===== src/rtl/hazard_pkg.sv =====
// ---------------------------------------------------------------------------
// hazard_pkg
// Shared types for the hazard scheduler and the pipeline-register
// enable/reset controller that consumes its hazard code.
//   hazard_op_e   : 2-bit code driven to the pipeline-register controller
//   sb_entry_t    : one shadow-scoreboard slot {valid, rd}
//   sched_state_e : scheduler FSM state
//   src_match     : true when a used, non-x0 source hits a valid slot
// ---------------------------------------------------------------------------
package hazard_pkg;

  typedef enum logic [1:0] {
    HZ_RUN  = 2'd0,
    HZ_DATA = 2'd1,
    HZ_CTRL = 2'd2
  } hazard_op_e;

  typedef struct packed {
    logic       valid;
    logic [4:0] rd;
  } sb_entry_t;

  typedef enum logic {
    ST_RUN   = 1'b0,
    ST_FLUSH = 1'b1
  } sched_state_e;

  localparam sb_entry_t SB_EMPTY = '{valid: 1'b0, rd: 5'd0};

  function automatic logic src_match(input logic       used,
                                     input logic [4:0] rs,
                                     input sb_entry_t  entry);
    return used && (rs != 5'd0) && entry.valid && (entry.rd == rs);
  endfunction

endpackage


===== src/rtl/hazard_scheduler_if.sv =====
// ---------------------------------------------------------------------------
// hazard_scheduler_if
// Bundles the ID/EX observation signals and the scheduler outputs.
// Suffixes are relative to the scheduler: _i flows into it, _o out of it.
//   id_rs1_i/id_rs2_i, id_rs1_used_i/id_rs2_used_i : ID source operands
//   id_rd_i, id_rd_wr_i                            : ID destination
//   ex_branch_taken_i                              : taken branch in EX
//   hazard_op_o                                    : run / stall / flush code
//   stall_count_o, flush_count_o                   : saturating event counts
// Modports: master = pipeline side, slave = scheduler side.
// ---------------------------------------------------------------------------
interface hazard_scheduler_if #(
  parameter int CNT_W = 32
);
  import hazard_pkg::*;

  logic [4:0]       id_rs1_i;
  logic [4:0]       id_rs2_i;
  logic             id_rs1_used_i;
  logic             id_rs2_used_i;
  logic [4:0]       id_rd_i;
  logic             id_rd_wr_i;
  logic             ex_branch_taken_i;
  hazard_op_e       hazard_op_o;
  logic [CNT_W-1:0] stall_count_o;
  logic [CNT_W-1:0] flush_count_o;

  modport master (
    output id_rs1_i, id_rs2_i, id_rs1_used_i, id_rs2_used_i,
           id_rd_i, id_rd_wr_i, ex_branch_taken_i,
    input  hazard_op_o, stall_count_o, flush_count_o
  );

  modport slave (
    input  id_rs1_i, id_rs2_i, id_rs1_used_i, id_rs2_used_i,
           id_rd_i, id_rd_wr_i, ex_branch_taken_i,
    output hazard_op_o, stall_count_o, flush_count_o
  );

endinterface


===== src/rtl/hazard_scheduler_sat_counter.sv =====
// ---------------------------------------------------------------------------
// sat_counter
// Event counter that sticks at all-ones instead of wrapping.
//   clk_i   : clock
//   inc_i   : count one event this cycle
//   clear_i : synchronous clear (wins over inc_i)
//   count_o : current count
// ---------------------------------------------------------------------------
module sat_counter #(
  parameter int CNT_W = 32
) (
  input  logic             clk_i,
  input  logic             inc_i,
  input  logic             clear_i,
  output logic [CNT_W-1:0] count_o
);

  logic [CNT_W-1:0] count_q;
  logic [CNT_W-1:0] count_d;

  always_comb begin
    count_d = count_q;
    if (clear_i) begin
      count_d = '0;
    end else if (inc_i && !(&count_q)) begin
      count_d = count_q + CNT_W'(1);
    end
  end

  always_ff @(posedge clk_i) begin
    count_q <= count_d;
  end

  assign count_o = count_q;

endmodule


===== src/rtl/hazard_scheduler.sv =====
// ---------------------------------------------------------------------------
// hazard_scheduler
// RAW-hazard detection and branch-flush sequencing for a non-forwarding
// five-stage pipeline. A three-slot shadow scoreboard (EX/MEM/WB) tracks
// in-flight destinations; the ID sources are compared against it each cycle.
//   clk_i  : clock
//   rst_ni : synchronous active-low reset
//   hz     : hazard_scheduler_if.slave (ID/EX inputs, hazard code, counters)
// Parameters: FLUSH_CYCLES (1..7), WB_BYPASS (write-before-read regfile),
// CNT_W (counter width, must match the interface).
// ---------------------------------------------------------------------------
module hazard_scheduler
  import hazard_pkg::*;
#(
  parameter int FLUSH_CYCLES = 1,
  parameter int WB_BYPASS    = 1,
  parameter int CNT_W        = 32
) (
  input  logic                clk_i,
  input  logic                rst_ni,
  hazard_scheduler_if.slave   hz
);

  localparam logic CHECK_WB = (WB_BYPASS == 0);

  sb_entry_t    sb_ex_q, sb_mem_q, sb_wb_q;
  sb_entry_t    sb_ex_d;
  sched_state_e state_q, state_d;
  logic [2:0]   flush_left_q, flush_left_d;
  hazard_op_e   hazard_op;

  logic [4:0]   src_rs   [2];
  logic         src_used [2];
  logic [1:0]   src_hit;
  logic         data_hazard;

  assign src_rs[0]   = hz.id_rs1_i;
  assign src_rs[1]   = hz.id_rs2_i;
  assign src_used[0] = hz.id_rs1_used_i;
  assign src_used[1] = hz.id_rs2_used_i;

  // One compare bank per source; the WB slot only matters when the
  // register file cannot forward a same-cycle write to the read port.
  generate
    for (genvar gi = 0; gi < 2; gi++) begin : g_src
      assign src_hit[gi] = src_match(src_used[gi], src_rs[gi], sb_ex_q)
                         | src_match(src_used[gi], src_rs[gi], sb_mem_q)
                         | (CHECK_WB & src_match(src_used[gi], src_rs[gi], sb_wb_q));
    end
  endgenerate

  assign data_hazard = |src_hit;

  always_comb begin
    state_d      = state_q;
    flush_left_d = flush_left_q;
    hazard_op    = HZ_RUN;

    unique case (state_q)
      ST_RUN: begin
        // Control wins: the ID instruction is wrong-path on a taken branch.
        if (hz.ex_branch_taken_i) begin
          hazard_op = HZ_CTRL;
          if (FLUSH_CYCLES > 1) begin
            state_d      = ST_FLUSH;
            flush_left_d = 3'(FLUSH_CYCLES - 1);
          end
        end else if (data_hazard) begin
          hazard_op = HZ_DATA;
        end
      end
      ST_FLUSH: begin
        // Further branch indications are wrong-path and ignored here.
        hazard_op    = HZ_CTRL;
        flush_left_d = flush_left_q - 3'd1;
        if (flush_left_q == 3'd1) begin
          state_d = ST_RUN;
        end
      end
      default: begin
        state_d = ST_RUN;
      end
    endcase

    if (!rst_ni) begin
      hazard_op = HZ_RUN;
    end
  end

  // Only an instruction that actually advances out of ID occupies the EX
  // slot; stalls and flushes insert a bubble.
  always_comb begin
    sb_ex_d = SB_EMPTY;
    if ((hazard_op == HZ_RUN) && hz.id_rd_wr_i && (hz.id_rd_i != 5'd0)) begin
      sb_ex_d = '{valid: 1'b1, rd: hz.id_rd_i};
    end
  end

  always_ff @(posedge clk_i) begin
    if (!rst_ni) begin
      sb_ex_q      <= SB_EMPTY;
      sb_mem_q     <= SB_EMPTY;
      sb_wb_q      <= SB_EMPTY;
      state_q      <= ST_RUN;
      flush_left_q <= 3'd0;
    end else begin
      sb_ex_q      <= sb_ex_d;
      sb_mem_q     <= sb_ex_q;
      sb_wb_q      <= sb_mem_q;
      state_q      <= state_d;
      flush_left_q <= flush_left_d;
    end
  end

  assign hz.hazard_op_o = hazard_op;

  sat_counter #(.CNT_W(CNT_W)) u_stall_cnt (
    .clk_i   (clk_i),
    .inc_i   (hazard_op == HZ_DATA),
    .clear_i (!rst_ni),
    .count_o (hz.stall_count_o)
  );

  sat_counter #(.CNT_W(CNT_W)) u_flush_cnt (
    .clk_i   (clk_i),
    .inc_i   (hazard_op == HZ_CTRL),
    .clear_i (!rst_ni),
    .count_o (hz.flush_count_o)
  );

endmodule


===== src/flat_wrapper.sv =====
// flat-port wrapper written by rule: the top's interface ports become plain ports
module hazard_scheduler_flat import hazard_pkg::*;
#(
  parameter int FLUSH_CYCLES = 1,
  parameter int WB_BYPASS    = 1,
  parameter int CNT_W        = 32
)
  (clk_i, rst_ni, hz_id_rs1_i, hz_id_rs2_i, hz_id_rs1_used_i, hz_id_rs2_used_i, hz_id_rd_i, hz_id_rd_wr_i, hz_ex_branch_taken_i, hz_hazard_op_o, hz_stall_count_o, hz_flush_count_o);
  hazard_scheduler_if #(.CNT_W(CNT_W)) hz_i ();
  input  logic clk_i;
  input  logic rst_ni;
  input wire logic [$bits(hz_i.id_rs1_i)-1:0] hz_id_rs1_i;
  input wire logic [$bits(hz_i.id_rs2_i)-1:0] hz_id_rs2_i;
  input wire logic [$bits(hz_i.id_rs1_used_i)-1:0] hz_id_rs1_used_i;
  input wire logic [$bits(hz_i.id_rs2_used_i)-1:0] hz_id_rs2_used_i;
  input wire logic [$bits(hz_i.id_rd_i)-1:0] hz_id_rd_i;
  input wire logic [$bits(hz_i.id_rd_wr_i)-1:0] hz_id_rd_wr_i;
  input wire logic [$bits(hz_i.ex_branch_taken_i)-1:0] hz_ex_branch_taken_i;
  output wire logic [$bits(hz_i.hazard_op_o)-1:0] hz_hazard_op_o;
  output wire logic [$bits(hz_i.stall_count_o)-1:0] hz_stall_count_o;
  output wire logic [$bits(hz_i.flush_count_o)-1:0] hz_flush_count_o;
  assign hz_i.id_rs1_i = hz_id_rs1_i;
  assign hz_i.id_rs2_i = hz_id_rs2_i;
  assign hz_i.id_rs1_used_i = hz_id_rs1_used_i;
  assign hz_i.id_rs2_used_i = hz_id_rs2_used_i;
  assign hz_i.id_rd_i = hz_id_rd_i;
  assign hz_i.id_rd_wr_i = hz_id_rd_wr_i;
  assign hz_i.ex_branch_taken_i = hz_ex_branch_taken_i;
  assign hz_hazard_op_o = hz_i.hazard_op_o;
  assign hz_stall_count_o = hz_i.stall_count_o;
  assign hz_flush_count_o = hz_i.flush_count_o;
  hazard_scheduler #(.FLUSH_CYCLES(FLUSH_CYCLES), .WB_BYPASS(WB_BYPASS), .CNT_W(CNT_W)) u_core (.clk_i(clk_i), .rst_ni(rst_ni), .hz(hz_i));
endmodule

===== config.mk =====
export PLATFORM = asap7
export DESIGN_NAME = hazard_scheduler_flat
export DESIGN_NICKNAME = d
export VERILOG_FILES = /design/src/rtl/hazard_pkg.sv /design/src/rtl/hazard_scheduler_if.sv /design/src/rtl/hazard_scheduler_sat_counter.sv /design/src/rtl/hazard_scheduler.sv /design/src/flat_wrapper.sv
export SDC_FILE = /design/constraint.sdc
export NUM_CORES = 1
export LEC_CHECK = 0
export ABC_AREA = 1
export BUFFER_PORTS_ARGS = -buffer_cell BUFx2_ASAP7_75t_R
export CAP_MARGIN = 20
export CORE_AREA = 0.5 0.5 17.2 17.4
export CORNER = TC
export DETAILED_ROUTE_END_ITERATION = 7
export DIE_AREA = 0 0 17.7 17.9
export PLACE_DENSITY = 0.58
export SETUP_SLACK_MARGIN = 10.0
export SLEW_MARGIN = 30
export SYNTH_ARGS = -nofsm -noshare
export SYNTH_HDL_FRONTEND = slang
export SYNTH_SLANG_ARGS = --single-unit

===== constraint.sdc =====
# times in ps, capacitances in fF
create_clock -name clk_i -period 347 [get_ports clk_i]
set_input_delay 52.05 -clock clk_i [delete_from_list [all_inputs] [get_ports clk_i]]
set_output_delay 52.05 -clock clk_i [all_outputs]
set_load 5 [all_outputs]

===== asap7_excerpts/config.mk =====
# Some lines of asap7/config.mk
# The design's config.mk overrides what is set with ?=.
export DONT_USE_CELLS          = *x1p*_ASAP7* *xp*_ASAP7*
export DONT_USE_CELLS          += SDF* ICG*
export IO_PLACER_H             ?= M4
export IO_PLACER_V             ?= M5
export PLACE_DENSITY ?= 0.60
export MIN_ROUTING_LAYER       ?= M2
export MIN_CLK_ROUTING_LAYER   ?= M4
export MAX_ROUTING_LAYER       ?= M7

===== asap7_excerpts/tech.lef =====
# Some lines of asap7/lef/asap7_tech_1x_201209.lef
LAYER M1
  TYPE ROUTING ;
  DIRECTION VERTICAL ;
  PITCH 0.036 ;
  WIDTH 0.018 ;
END M1
LAYER M2
  TYPE ROUTING ;
  DIRECTION HORIZONTAL ;
  WIDTH 0.018 ;
  PITCH 0.045 0.036 ;
END M2
LAYER M3
  TYPE ROUTING ;
  DIRECTION VERTICAL ;
  PITCH 0.036 ;
  WIDTH 0.018 ;
END M3
LAYER M4
  TYPE ROUTING ;
  DIRECTION HORIZONTAL ;
  PITCH 0.048 ;
  WIDTH 0.024 ;
END M4
LAYER M5
  TYPE ROUTING ;
  DIRECTION VERTICAL ;
  PITCH 0.048 ;
  WIDTH 0.024 ;
END M5
LAYER M6
  TYPE ROUTING ;
  DIRECTION HORIZONTAL ;
  PITCH 0.064 ;
  WIDTH 0.032 ;
END M6
LAYER M7
  TYPE ROUTING ;
  DIRECTION VERTICAL ;
  PITCH 0.064 ;
  WIDTH 0.032 ;
  TYPE ROUTING ;
  DIRECTION VERTICAL ;
END M7
# Some lines of asap7/lef/asap7sc7p5t_28_R_1x_220121a.lef
SITE asap7sc7p5t
  CLASS CORE ;
  SIZE 0.054 BY 0.270 ;
END asap7sc7p5t

===== asap7_excerpts/setRC.tcl =====
# Some lines of asap7/setRC.tcl
# kohm/um and fF/um, for estimates until the routed wires are extracted.
set_layer_rc -layer M2 -resistance 4.62311E-02 -capacitance 1.84542E-01
set_layer_rc -layer M3 -resistance 3.63251E-02 -capacitance 1.53955E-01
set_layer_rc -layer M4 -resistance 2.03083E-02 -capacitance 1.89434E-01
set_layer_rc -layer M5 -resistance 1.93005E-02 -capacitance 1.71593E-01
set_layer_rc -layer M6 -resistance 1.18619E-02 -capacitance 1.76146E-01
set_layer_rc -layer M7 -resistance 1.25311E-02 -capacitance 1.47030E-01
set_wire_rc -signal -resistance 3.23151E-02 -capacitance 1.73323E-01
set_wire_rc -clock -resistance 5.13971E-02 -capacitance 1.44549E-01

===== asap7_excerpts/cells.lib =====
/* An excerpt, not the whole library; the values are those that the flow read. It holds, for a
   selection of cell families, the type with the most instances after synthesis (run 1). It also
   covers part of the worst setup path after layout (run 1). Some of that path's arcs have their
   delay table, with only the index points near the path's slews and loads. Where several tables fit
   an arc's edges, the slowest sets its delay; tables that set no delay on this path are left out.
   All files have the units and conditions of the first. Everything else is left out. */
/* asap7/lib/NLDM/asap7sc7p5t_AO_RVT_TT_nldm_211120.lib.gz */
library (asap7sc7p5t_AO_RVT_TT_nldm_211120) {
  delay_model : table_lookup;
  capacitive_load_unit (1,ff);
  leakage_power_unit : "1pW";
  time_unit : "1ps";
  voltage_unit : "1V";
  input_threshold_pct_fall : 50;
  input_threshold_pct_rise : 50;
  nom_temperature : 25;
  nom_voltage : 0.7;
  output_threshold_pct_fall : 50;
  output_threshold_pct_rise : 50;
  slew_lower_threshold_pct_fall : 10;
  slew_lower_threshold_pct_rise : 10;
  slew_upper_threshold_pct_fall : 90;
  slew_upper_threshold_pct_rise : 90;
  operating_conditions (PVT_0P7V_25C) {
    process : 1;
    temperature : 25;
    voltage : 0.7;
  }
  lu_table_template (delay_template_7x7_x1) {
    variable_1 : input_net_transition;
    variable_2 : total_output_net_capacitance;
  }
  cell (AOI21x1_ASAP7_75t_R) {
    area : 0.11664;
    pin (Y) {
      direction : output;
      function : "(!A1 * !B) + (!A2 * !B)";
      max_capacitance : 23.04;
      timing () {
        related_pin : "A1";
        timing_sense : negative_unate;
        timing_type : combinational;
        cell_fall (delay_template_7x7_x1) {
          index_1 ("10, 20, 40");
          index_2 ("0.36, 0.72, 1.44");
          values ( \
            "8.50124, 9.59464, 11.6793", \
            "10.8871, 12.3065, 14.8763", \
            "13.9507, 15.9235, 19.3821" \
          );
        }
      }
    }
    pin (A1) {
      direction : input;
      capacitance : 1.11252;
    }
    pin (A2) {
      direction : input;
      capacitance : 0.963289;
    }
    pin (B) {
      direction : input;
      capacitance : 1.13437;
    }
  }
}
/* asap7/lib/NLDM/asap7sc7p5t_INVBUF_RVT_TT_nldm_220122.lib.gz */
library (asap7sc7p5t_INVBUF_RVT_TT_nldm_211120) {
  lu_table_template (delay_template_7x7_x1) {
    variable_1 : input_net_transition;
    variable_2 : total_output_net_capacitance;
  }
  cell (BUFx6f_ASAP7_75t_R) {
    area : 0.1458;
    pin (Y) {
      direction : output;
      function : "A";
      max_capacitance : 184.32;
      timing () {
        related_pin : "A";
        timing_sense : positive_unate;
        timing_type : combinational;
        cell_fall (delay_template_7x7_x1) {
          index_1 ("10, 20, 40");
          index_2 ("2.88, 5.76, 11.52");
          values ( \
            "17.6858, 19.9362, 23.7036", \
            "21.2604, 23.4789, 27.2467", \
            "27.2737, 29.6023, 33.501" \
          );
        }
      }
    }
    pin (A) {
      direction : input;
      capacitance : 1.20287;
    }
  }
  cell (INVx1_ASAP7_75t_R) {
    area : 0.04374;
    leakage_power () {
      value : 51.1588;
    }
    pin (Y) {
      direction : output;
      function : "!A";
      max_capacitance : 46.08;
    }
    pin (A) {
      direction : input;
      capacitance : 0.619928;
    }
  }
  cell (INVx2_ASAP7_75t_R) {
    area : 0.05832;
    pin (Y) {
      direction : output;
      function : "!A";
      max_capacitance : 92.16;
      timing () {
        related_pin : "A";
        timing_sense : negative_unate;
        timing_type : combinational;
        cell_fall (delay_template_7x7_x1) {
          index_1 ("20, 40, 80");
          index_2 ("1.44, 2.88, 5.76");
          values ( \
            "9.59509, 12.9774, 18.1067", \
            "12.5998, 17.2747, 24.2315", \
            "16.4394, 22.9061, 32.6405" \
          );
        }
      }
    }
    pin (A) {
      direction : input;
      capacitance : 1.19281;
    }
  }
}
/* asap7/lib/NLDM/asap7sc7p5t_SIMPLE_RVT_TT_nldm_211120.lib.gz */
library (asap7sc7p5t_SIMPLE_RVT_TT_nldm_211120) {
  lu_table_template (delay_template_7x7_x1) {
    variable_1 : input_net_transition;
    variable_2 : total_output_net_capacitance;
  }
  cell (NAND2x1_ASAP7_75t_R) {
    area : 0.08748;
    leakage_power () {
      value : 91.2355;
    }
    pin (Y) {
      direction : output;
      function : "(!A) + (!B)";
      max_capacitance : 46.08;
    }
    pin (A) {
      direction : input;
      capacitance : 0.990183;
    }
    pin (B) {
      direction : input;
      capacitance : 0.990331;
    }
  }
  cell (NAND3x1_ASAP7_75t_R) {
    area : 0.16038;
    pin (Y) {
      direction : output;
      function : "(!A) + (!B) + (!C)";
      max_capacitance : 46.08;
      timing () {
        related_pin : "C";
        timing_sense : negative_unate;
        timing_type : combinational;
        cell_rise (delay_template_7x7_x1) {
          index_1 ("20, 40");
          index_2 ("0.72, 1.44");
          values ( \
            "19.6811, 22.6392", \
            "26.6235, 30.1082" \
          );
        }
      }
    }
    pin (A) {
      direction : input;
      capacitance : 1.29358;
    }
    pin (B) {
      direction : input;
      capacitance : 1.26033;
    }
    pin (C) {
      direction : input;
      capacitance : 1.208;
    }
  }
  cell (NOR2x1_ASAP7_75t_R) {
    area : 0.08748;
    leakage_power () {
      value : 82.0628;
    }
    pin (Y) {
      direction : output;
      function : "(!A * !B)";
      max_capacitance : 46.08;
    }
    pin (A) {
      direction : input;
      capacitance : 1.00136;
    }
    pin (B) {
      direction : input;
      capacitance : 1.01718;
    }
  }
  cell (XNOR2x2_ASAP7_75t_R) {
    area : 0.16038;
    pin (Y) {
      direction : output;
      function : "(A * B) + (!A * !B)";
      max_capacitance : 92.16;
      timing () {
        related_pin : "A";
        timing_sense : negative_unate;
        timing_type : combinational;
        when : "!B";
        cell_rise (delay_template_7x7_x1) {
          index_1 ("10, 20, 40");
          index_2 ("1.44, 2.88, 5.76");
          values ( \
            "30.276, 33.5852, 39.6059", \
            "32.8098, 36.1155, 42.1273", \
            "36.9053, 40.2208, 46.2383" \
          );
        }
      }
    }
    pin (A) {
      direction : input;
      capacitance : 0.972655;
    }
    pin (B) {
      direction : input;
      capacitance : 0.940348;
    }
  }
}

* Cells and area after synthesis (run 1), for the excerpt's cell types
** Cells by type
- NAND2x1 :: number 98, area of all instances 8.573 µm²
- INVx1 :: number 88, area of all instances 3.849 µm²
- NOR2x1 :: number 85, area of all instances 7.436 µm²
- AOI21x1 :: number 63, area of all instances 7.348 µm²
- NAND3x1 :: number 16, area of all instances 2.566 µm²
- XNOR2x2 :: number 15, area of all instances 2.406 µm²
- INVx2 :: number 10, area of all instances 0.583 µm²
- BUFx6f :: number 2, area of all instances 0.292 µm²
- other types (20) :: number 291, area of all instances 48.639 µm²
- total :: number 668, area of all instances 81.692 µm²

* Slew, load and delay along the final worst setup path (run 1)
With extracted wires. A load is pins plus wire; the timer also models wire resistance, so a delay can differ from the table's value at that load.
** Launch
- Path type :: flip-flop to output port
- Launch clock arrival :: 63.4 ps
** Arc by arc
- DFFHQNx1 :: arc CLK->QN, transitions rise->fall, input wire delay 0.0 ps, input slew 22.4 ps, load 3.50 fF, cell delay 67.2 ps, output arrival 130.6 ps
- XNOR2x2 :: arc A->Y, transitions fall->rise, input wire delay 0.2 ps, input slew 39.9 ps, load 1.11 fF, cell delay 36.1 ps, output arrival 166.9 ps
- NOR2x1 :: arc B->Y, transitions rise->fall, input wire delay 0.1 ps, input slew 11.5 ps, load 1.19 fF, cell delay 11.1 ps, output arrival 178.0 ps
- NAND3x1 :: arc C->Y, transitions fall->rise, input wire delay 0.1 ps, input slew 20.6 ps, load 1.21 fF, cell delay 21.9 ps, output arrival 200.0 ps
- AOI21x1 :: arc A1->Y, transitions rise->fall, input wire delay 0.1 ps, input slew 24.3 ps, load 1.04 fF, cell delay 14.3 ps, output arrival 214.4 ps
- OAI21x1 :: arc A2->Y, transitions fall->rise, input wire delay 0.1 ps, input slew 15.5 ps, load 2.49 fF, cell delay 19.9 ps, output arrival 234.4 ps
- INVx2 :: arc A->Y, transitions rise->fall, input wire delay 0.6 ps, input slew 30.1 ps, load 2.48 fF, cell delay 13.9 ps, output arrival 248.9 ps
- BUFx6f :: arc A->Y, transitions fall->fall, input wire delay 0.4 ps, input slew 15.8 ps, load 5.18 fF, cell delay 21.3 ps, output arrival 270.6 ps
** End of the path
- Arrival time :: 271.0 ps
- Data required time :: 295.0 ps
- Path slack :: 23.9 ps

==> flow_summary_export.csv, run 1 <==
group,metric,value,unit
global_route,grt_pass1_wl,2.62,mm
placement,dpl.cell_count,879,
final_layout,final_nets,803,
final_layout,multiInputGateArea,52.1,sq um
routing,vias_per_cell,6.17,
setup_path,r2r_setup_slack,25,ps
final_layout,stdcell_count,910,
routing,routed_wl,1.63,mm
routing,dr_total_vias,5616,
placement,dp_worst_setup_slack,11.0,ps
clocking,cts.sinks,80,
min_path,hold_end,"u_core.sb_ex_q[0]",
sta,holdWs,8.26,ps
routing,routed-wl-m4,103,um
synthesis,synth.distinct_cells,28,
die,initial_core_util,29.3,%
power_and_ir_drop,p_per_area,5270,nW/um^2
sta,finalHoldViolations,0,
clocking,cts_tree,"built",
final_layout,fin_util,34.2,%
routing,wl_m3,801,um
sta,drv_slew,0,
global_route,grt_max_degree,31,
routing,drt_iter0_drc,80,
die,coreArea,278,sq um
synthesis,netlist_instances,668,
final_layout,syn_to_final_growth,16.5,%
min_path,hp-start,"hz_id_rd_i[0]",
synthesis,ys_ff_latch,80,
placement,port_buffers,86,
sta,tns,0,ps
placement,hpwl,1.24,mm
final_layout,drive_gt1_share,31.9,%
clocking,worstSkewPairLatency,66,ps
sta,timing.fmax,3.10,GHz
synthesis,ys_warn_count,1,
setup_path,end_kind,"output port",
power_and_ir_drop,total_power,502,uW
routing,firstDrtPassIters,3,
outcome,status,"finished clean",
final_layout,final_area,95.1,sq um
setup_path,path_max_fanout,3,
routing,wl_m2,686,um
synthesis,synth_fp_nets,689,
job,drv_cap,0,
power_and_ir_drop,internal-power,373,uW
routing,drtAntennaViolNets,0,
sta,fin_worst_skew,5.67,ps
setup_path,rr_worst_depth,10,
sta,worstMarginPinSlew,130,ps
placement,place_area,92.0,sq um
clocking,htreeDepth,3,
min_path,min_path_cells,2,
setup_path,worstPathRequired,295,ps
final_layout,num-fill-cells,1412,
placement,globalplace.congestion,0.543,
final_layout,final_cell_mix,"NAND2x1, BUFx2, INVx1",
routing,post-route-drc-count,0,
setup_path,crit_type,"reg -> out",
sta,min_period,323,ps
global_route,grt_overflow,0,
setup_path,timing.rr.end,"u_core.u_stall_cnt.count_o[21]",
die,rows,62,
die,die_y,17.9,um
clocking,cts_root_buffer,"BUFx4",
synthesis,ys_seq_area_share,28.6,%
final_layout,final_common_cell,"NAND2x1",
setup_path,worstReg2RegStart,"u_core.u_stall_cnt.count_o[15]",
sta,finalSetupViolCount,0,
clocking,cts.clk_slew.worst_paths,22,ps
die,die_area,317,sq um
power_and_ir_drop,seqPwrFrac,55.1,%
global_route,grtUsageTotal,6.43,%
clocking,cts_max_path_buffers,2,
power_and_ir_drop,p_comb_share,9.6,%
synthesis,post_synth_instance_area,81.7,sq um
final_layout,antenna_cells,0,
setup_path,cp-start-kind,"register",
die,die_x,17.7,um
clocking,numCtsBuffers,9,
sta,fin_crit_sh,93.1,%
power_and_ir_drop,p_sw_share,25.6,%
power_and_ir_drop,peakVddDrop,0.00342,V
power_and_ir_drop,p_leak,86.3,nW
sta,fin_ws,23.9,ps
routing,wl_per_cell,1.79,um
sta,slew_headroom,59.3,%
power_and_ir_drop,p_clk_share,35.2,%
die,io_pins,87,
setup_path,critical_path_arrival,271,ps
global_route,grt_pass1_vias,5513,
min_path,hold_class,"in -> reg",
sta,rsz0062_at_grt,"false",
final_layout,regArea,23.3,sq um
synthesis,avgSynthCellArea,0.122,sq um
power_and_ir_drop,switchingPower,128,uW
## worst max-delay path by stage
stage,startpoint,end,slack [ps],cells after the start
global placement,u_core.u_stall_cnt.count_o[15],u_core.u_stall_cnt.count_o[9],14,9
detailed placement,u_core.u_stall_cnt.count_o[15],u_core.u_stall_cnt.count_o[5],11,9
floorplan,u_core.u_flush_cnt.count_o[0],u_core.u_flush_cnt.count_o[0],17,9
CTS,u_core.u_stall_cnt.count_o[15],u_core.u_stall_cnt.count_o[5],13,9
finish,u_core.sb_ex_q[0],hz_hazard_op_o[0],24,7
global route,u_core.u_stall_cnt.count_o[15],u_core.u_stall_cnt.count_o[20],10,10
## cells by family (layout without fill, tap and decap cells)
family	Yosys count	after routing	share of synthesized area, %
and+or+nand+nor	282	282	34.6
AOI/OAI and AO/OA	130	130	18.2
buffers and inverters	120	238	7.64
DFF	80	80	28.6
xor gates and xnor gates	56	56	11.0
## power by group through the flow
stage	combinational, mW	clock (mW)	sequential (mW)
after CTS	0.0475	0.181	0.277
after global placement	0.0470	0	0.289
final	0.0484	0.177	0.277
after global routing	0.0508	0.190	0.277
after detailed placement	0.0470	0	0.289
after floorplan	0.0366	0	0.288
## flip-flops by register name, indices dropped and copies added, names as in the netlist
signal / count
u_core.sb_ex_q: 6
u_core.flush_left_q: 3
u_core.u_flush_cnt.count_o: 32
u_core.u_stall_cnt.count_o: 32
u_core.state_q: 1
u_core.sb_mem_q: 6
## per-layer routing
| layer | global-route usage [%] | up-vias | part of all wire, % |
|---|---|---|---|
| M7 | 0 | - | 0 |
| M6 | 0 | 0 | 0 |
| M5 | 1.58 | 0 | 2.2 |
| M4 | 1.97 | 50 | 6.3 |
| M3 | 13.1 | 218 | 49 |
| M2 | 14.6 | 3032 | 42 |
| M1 | - | 2316 | - |
## synth_stat cells, drive strengths merged
library cell    n  area [sq um]
OR3             8         0.700
DFFHQN         80          23.3
NOR2           89          8.02
NOR3            7          1.52
NAND2         100          8.86
OA21            4         0.408
XOR2           41          6.58
AND4            6         0.612
OA211           1         0.117
OR4             1         0.102
AO21            9         0.787
OAI21          52          6.07
XNOR2          15          2.41
NAND3          21          4.02
AND3           25          2.19
INV            98          4.43
BUF            22          1.81
AND2           24          2.10
OR5             1         0.117
AOI21          63          7.35
AOI211          1         0.175
## critical path: stages (launching register included)
cell and delay, ps:
DFFHQNx1 67, XNOR2x2 36, NOR2x1 11, NAND3x1 22, AOI21x1 14, OAI21x1 20, INVx2 14, BUFx6f 21
## layout make-up
cell class | count | area share [%]
Timing Repair Buffer | 125 | 10.5
Clock buffer | 13 | 1.55
Inverter | 98 | 4.69
Clock inverter | 2 | 0.153
Multi-Input combinational cell | 468 | 54.8
Sequential cell | 80 | 24.5
Tap cell | 124 | 3.80
## repair_timing
item | in CTS | in global routing
endpoints found under the setup margin | 21 | 41
hold endpoints to repair | 0 | 4
hold buffers | 0 | 4
pin swaps | 1 | 6
gates resized for setup | 4 | 4
setup buffers | 3 | 9
(Power assumes the default switching activity.)
==> inputs of run 2 (changes only) <==
Settings changed: CORE_AREA 0.5 0.5 17.2 17.4 to 0.5 0.5 18 16.5, DIE_AREA 0 0 17.7 17.9 to 0 0 18.5 17, PLACE_DENSITY 0.58 to 0.59.
==> run 2 against run 1 <==
Compared with the run above:
- final cell count fell by 1.4%
- count of clock-buffer cells in the layout shrank 3
- highest routed layer unchanged
- largest power group unchanged
- core utilization hardly changed
- clock power is 18% higher
- sequential power hardly changed
- flip-flop and latch count stayed put
- maximum frequency shrank 2.4%
- sequential share of layout area about the same
- largest cell class unchanged
- worst setup slack worse by 7.8 ps
- via count fell by 1.9%
- design area about the same
==> flow_summary_export.csv, run 2 (synthesized netlist as in run 1, its figures left out) <==
group,metric,value,unit
outcome,status,"finished clean",
min_path,hold_end,"u_core.sb_ex_q[0]",
sta,finalSetupViolCount,0,
die,io_pins,87,
sta,tns,0,ps
die,coreArea,278,sq um
final_layout,final_common_cell,"NAND2x1",
routing,drtAntennaViolNets,0,
clocking,cts.sinks,80,
sta,timing.fmax,3.02,GHz
routing,wl_m2,732,um
clocking,worstSkewPairLatency,69,ps
sta,finalHoldViolations,0,
job,drv_cap,0,
routing,firstDrtPassIters,4,
placement,globalplace.congestion,0.521,
min_path,hold_class,"in -> reg",
die,die_area,315,sq um
sta,fin_worst_skew,6.11,ps
setup_path,worstReg2RegStart,"u_core.sb_mem_q[1]",
routing,routed_wl,1.64,mm
final_layout,final_nets,795,
final_layout,antenna_cells,0,
die,die_x,18.5,um
setup_path,timing.rr.end,"u_core.u_stall_cnt.count_o[0]",
setup_path,rr_worst_depth,12,
final_layout,multiInputGateArea,52.1,sq um
setup_path,worstPathRequired,295,ps
sta,holdWs,4.49,ps
power_and_ir_drop,p_leak,85.2,nW
placement,hpwl,1.23,mm
min_path,min_path_cells,2,
clocking,cts_root_buffer,"BUFx4",
routing,post-route-drc-count,0,
setup_path,cp-start-kind,"register",
clocking,cts.clk_slew.worst_paths,29,ps
placement,port_buffers,86,
clocking,cts_tree,"built",
final_layout,regArea,23.3,sq um
final_layout,num-fill-cells,1381,
clocking,cts_max_path_buffers,2,
routing,wl_m3,780,um
final_layout,drive_gt1_share,31.3,%
final_layout,stdcell_count,897,
clocking,numCtsBuffers,9,
setup_path,end_kind,"output port",
sta,rsz0062_at_grt,"true",
global_route,grtUsageTotal,6.63,%
die,die_y,17,um
setup_path,critical_path_arrival,279,ps
routing,vias_per_cell,6.14,
global_route,grt_max_degree,33,
die,initial_core_util,29.4,%
placement,dpl.cell_count,869,
die,rows,59,
routing,drt_iter0_drc,47,
global_route,grt_pass1_vias,5364,
routing,routed-wl-m4,93,um
clocking,htreeDepth,3,
global_route,grt_pass1_wl,2.66,mm
global_route,grt_overflow,0,
sta,worstMarginPinSlew,82.6,ps
power_and_ir_drop,peakVddDrop,0.00159,V
power_and_ir_drop,p_per_area,5610,nW/um^2
sta,min_period,331,ps
routing,dr_total_vias,5511,
routing,wl_per_cell,1.83,um
setup_path,r2r_setup_slack,18,ps
sta,drv_slew,0,
sta,fin_crit_sh,95.4,%
setup_path,path_max_fanout,2,
sta,slew_headroom,74.2,%
final_layout,final_cell_mix,"NAND2x1, BUFx2, INVx1",
setup_path,crit_type,"reg -> out",
final_layout,syn_to_final_growth,16.3,%
min_path,hp-start,"hz_id_rd_i[0]",
[run 2: layout make-up]
type	instances	area share, %
well taps	118	3.62
flip-flops and latches	80	24.5
multi-input cells	468	54.8
clock inverters	6	1.10
inverters	98	4.69
clock buffers	10	1.43
repair buffers	117	9.77
[run 2: critical path: stages (launching register included)]
cell	delay, ps
DFFHQNx1	63
XOR2x2	32
NAND2x1	13
NOR2x1	14
NAND2x1	14
AOI21x1	14
OAI21x1	24
INVx2	15
BUFx6f	22
[run 2: worst max-delay path by stage]
stage,start,end,slack [ps]
after floorplan,u_core.u_flush_cnt.count_o[0],u_core.u_flush_cnt.count_o[0],17
after global placement,u_core.u_stall_cnt.count_o[15],u_core.u_stall_cnt.count_o[0],15
after detailed placement,u_core.u_stall_cnt.count_o[15],u_core.u_stall_cnt.count_o[0],15
after CTS,u_core.sb_mem_q[1],hz_hazard_op_o[0],9
after global routing,u_core.sb_ex_q[0],hz_hazard_op_o[0],0.3
final,u_core.sb_mem_q[1],hz_hazard_op_o[0],16
[run 2: repair_timing]
item                                    in CTS  in global routing
endpoints found under the setup margin       1                 25
endpoints found under the hold margin        2                  2
pin swaps                                    4                  2
cloned                                       0                  0
resized for setup                            4                  1
hold buffers                                 2                  2
setup buffers                                4                  4
[run 2: through the flow]
step	worst slack [ps]	utilization [%]	instance area, sq um	total power [mW]
6_report	16.1	34.2	95.0	0.533
5_1_grt	0.320	34.2	95.0	0.548
2_1_floorplan	17.3	-	81.7	0.325
4_1_cts	9.19	34.0	94.5	0.538
3_5_place_dp	15.0	32.9	91.5	0.337
3_3_place_gp	15.4	32.9	91.5	0.336
[run 2: power by group]
group | switching [mW] | internal [mW]
clock network | 0.120 | 0.0878
logic | 0.0279 | 0.0211
registers | 0.00280 | 0.273
total | 0.151 | 0.382
[run 2: routing by layer]
layer  up-vias  part of all wire (%)  track usage, %
M5           0                   2.3            1.51
M3         203                    47            13.1
M6           0                     0               0
M1        2302                     -               -
M7           -                     0               0
M2        2942                    45            15.7
M4          64                   5.7            1.91
==> inputs of run 3 (changes only) <==
--- a/config.mk
+++ b/config.mk
@@ -12,2 +12,3 @@
 export CORNER = TC
+export CTS_CLUSTER_DIAMETER = 25
 export DETAILED_ROUTE_END_ITERATION = 7
--- a/constraint.sdc
+++ b/constraint.sdc
@@ -4,2 +4,2 @@
 set_output_delay 52.05 -clock clk_i [all_outputs]
-set_load 5 [all_outputs]
+set_load 10 [all_outputs]
==> run 3 against run 2 <==
Compared with the run above:
- via count increased by 3.1%
- wire length decreased by 0.91%
- final cell count increased by 1.1%
- design area increased by 1.0%
- clock power increased by 5%
==> flow_summary_export.csv, run 3 (synthesized netlist as in run 1, its figures left out) <==
group,metric,value,unit
sta,min_period,336,ps
die,die_area,315,sq um
die,rows,59,
global_route,grtUsageTotal,6.56,%
clocking,htreeDepth,3,
die,coreArea,278,sq um
routing,drt_iter0_drc,48,
min_path,hold_class,"in -> reg",
final_layout,final_area,96.0,sq um
clocking,cts.sinks,80,
routing,post-route-drc-count,0,
routing,vias_per_cell,6.26,
setup_path,end_kind,"output port",
setup_path,worstPathRequired,295,ps
sta,finalSetupViolCount,0,
power_and_ir_drop,p_per_area,5690,nW/um^2
final_layout,final_nets,806,
outcome,status,"finished clean",
global_route,grt_pass1_vias,5410,
power_and_ir_drop,p_leak,88.7,nW
clocking,cts_root_buffer,"BUFx4",
sta,rsz0062_at_grt,"true",
final_layout,stdcell_count,907,
sta,timing.fmax,2.98,GHz
final_layout,syn_to_final_growth,17.5,%
clocking,numCtsBuffers,9,
clocking,cts_max_path_buffers,2,
die,die_y,17,um
placement,globalplace.congestion,0.528,
routing,dr_total_vias,5682,
global_route,grt_max_degree,33,
placement,hpwl,1.26,mm
routing,wl_per_cell,1.80,um
setup_path,path_max_fanout,3,
sta,holdWs,5.46,ps
global_route,grt_overflow,0,
clocking,cts.clk_slew.worst_paths,25,ps
sta,fin_worst_skew,6.12,ps
final_layout,drive_gt1_share,32.3,%
die,initial_core_util,29.4,%
job,drv_cap,0,
clocking,worstSkewPairLatency,68,ps
sta,slew_headroom,64.5,%
final_layout,final_common_cell,"NAND2x1",
routing,firstDrtPassIters,4,
final_layout,num-fill-cells,1346,
sta,fin_crit_sh,96.7,%
die,die_x,18.5,um
sta,tns,0,ps
routing,routed_wl,1.63,mm
placement,dp_worst_setup_slack,18.2,ps
routing,drtAntennaViolNets,0,
placement,port_buffers,86,
placement,place_area,92.5,sq um
sta,worstMarginPinSlew,114,ps
sta,finalHoldViolations,0,
sta,fin_ws,11.5,ps
placement,dpl.cell_count,877,
setup_path,critical_path_arrival,283,ps
setup_path,cp-start-kind,"register",
clocking,cts_tree,"built",
die,io_pins,87,
final_layout,fin_util,34.5,%
power_and_ir_drop,peakVddDrop,0.00252,V
sta,drv_slew,0,
final_layout,final_cell_mix,"NAND2x1, BUFx2, INVx1, NOR2x1, DFFHQNx1",
power_and_ir_drop,total_power,546,uW
final_layout,antenna_cells,0,
setup_path,crit_type,"reg -> out",
global_route,grt_pass1_wl,2.64,mm
-- run 3: cell count changes in the layout (fill, tap and decap cells not counted), sizes merged --
cell / before / now
BUF: 127 / 139
CKINVDC: 2 / 0
-- run 3: critical path, stage by stage (launching register included) --
cell	delay, ps
DFFHQNx1	65
XNOR2x2	35
NOR2x1	12
NAND3x1	21
AOI21x1	15
OAI21x1	26
INVx2	16
BUFx6f	25
-- run 3: power breakdown --
group	switching (mW)	internal (mW)
Combinational	0.0298	0.0211
Sequential	0.00276	0.274
Clock	0.108	0.111
-- run 3: metal layers --
metal | up-vias | GRT usage, % | routed length, um
M3 | 228 | 12.6 | 759
M1 | 2322 | - | -
M6 | 0 | 0 | 0
M7 | - | 0 | 0
M5 | 0 | 1.45 | 42
M2 | 3070 | 15.9 | 727
M4 | 62 | 2.10 | 100
-- run 3: final timing paths --
path / startpoint / to / slack (ps) / cells after the start
worst min register to register: u_core.u_flush_cnt.count_o[14] / u_core.u_flush_cnt.count_o[14] / 56 / 1
worst max register to register: u_core.u_stall_cnt.count_o[15] / u_core.u_stall_cnt.count_o[25] / 23 / 10
worst min-delay path: hz_id_rd_i[2] / u_core.sb_ex_q[2] / 5 / 2
worst max-delay path: u_core.sb_ex_q[0] / hz_hazard_op_o[0] / 11 / 7
-- run 3: timing repair --
action	4_1_cts	5_1_grt
setup endpoints to repair	1	31
pin swaps	5	7
hold buffers	0	3
endpoints found under the hold margin	0	3
resized for setup	4	0
setup buffers	3	9
-- run 3: cell type report --
cell class	instances	area, sq um	share of cell area [%]
clock buffer	11	1.79	1.87
clock inverter	4	0.379	0.395
inverter	98	4.49	4.68
multi-input combinational	468	52.1	54.3
sequential	80	23.3	24.3
tap	118	3.44	3.58
timing repair buffer	128	10.4	10.9
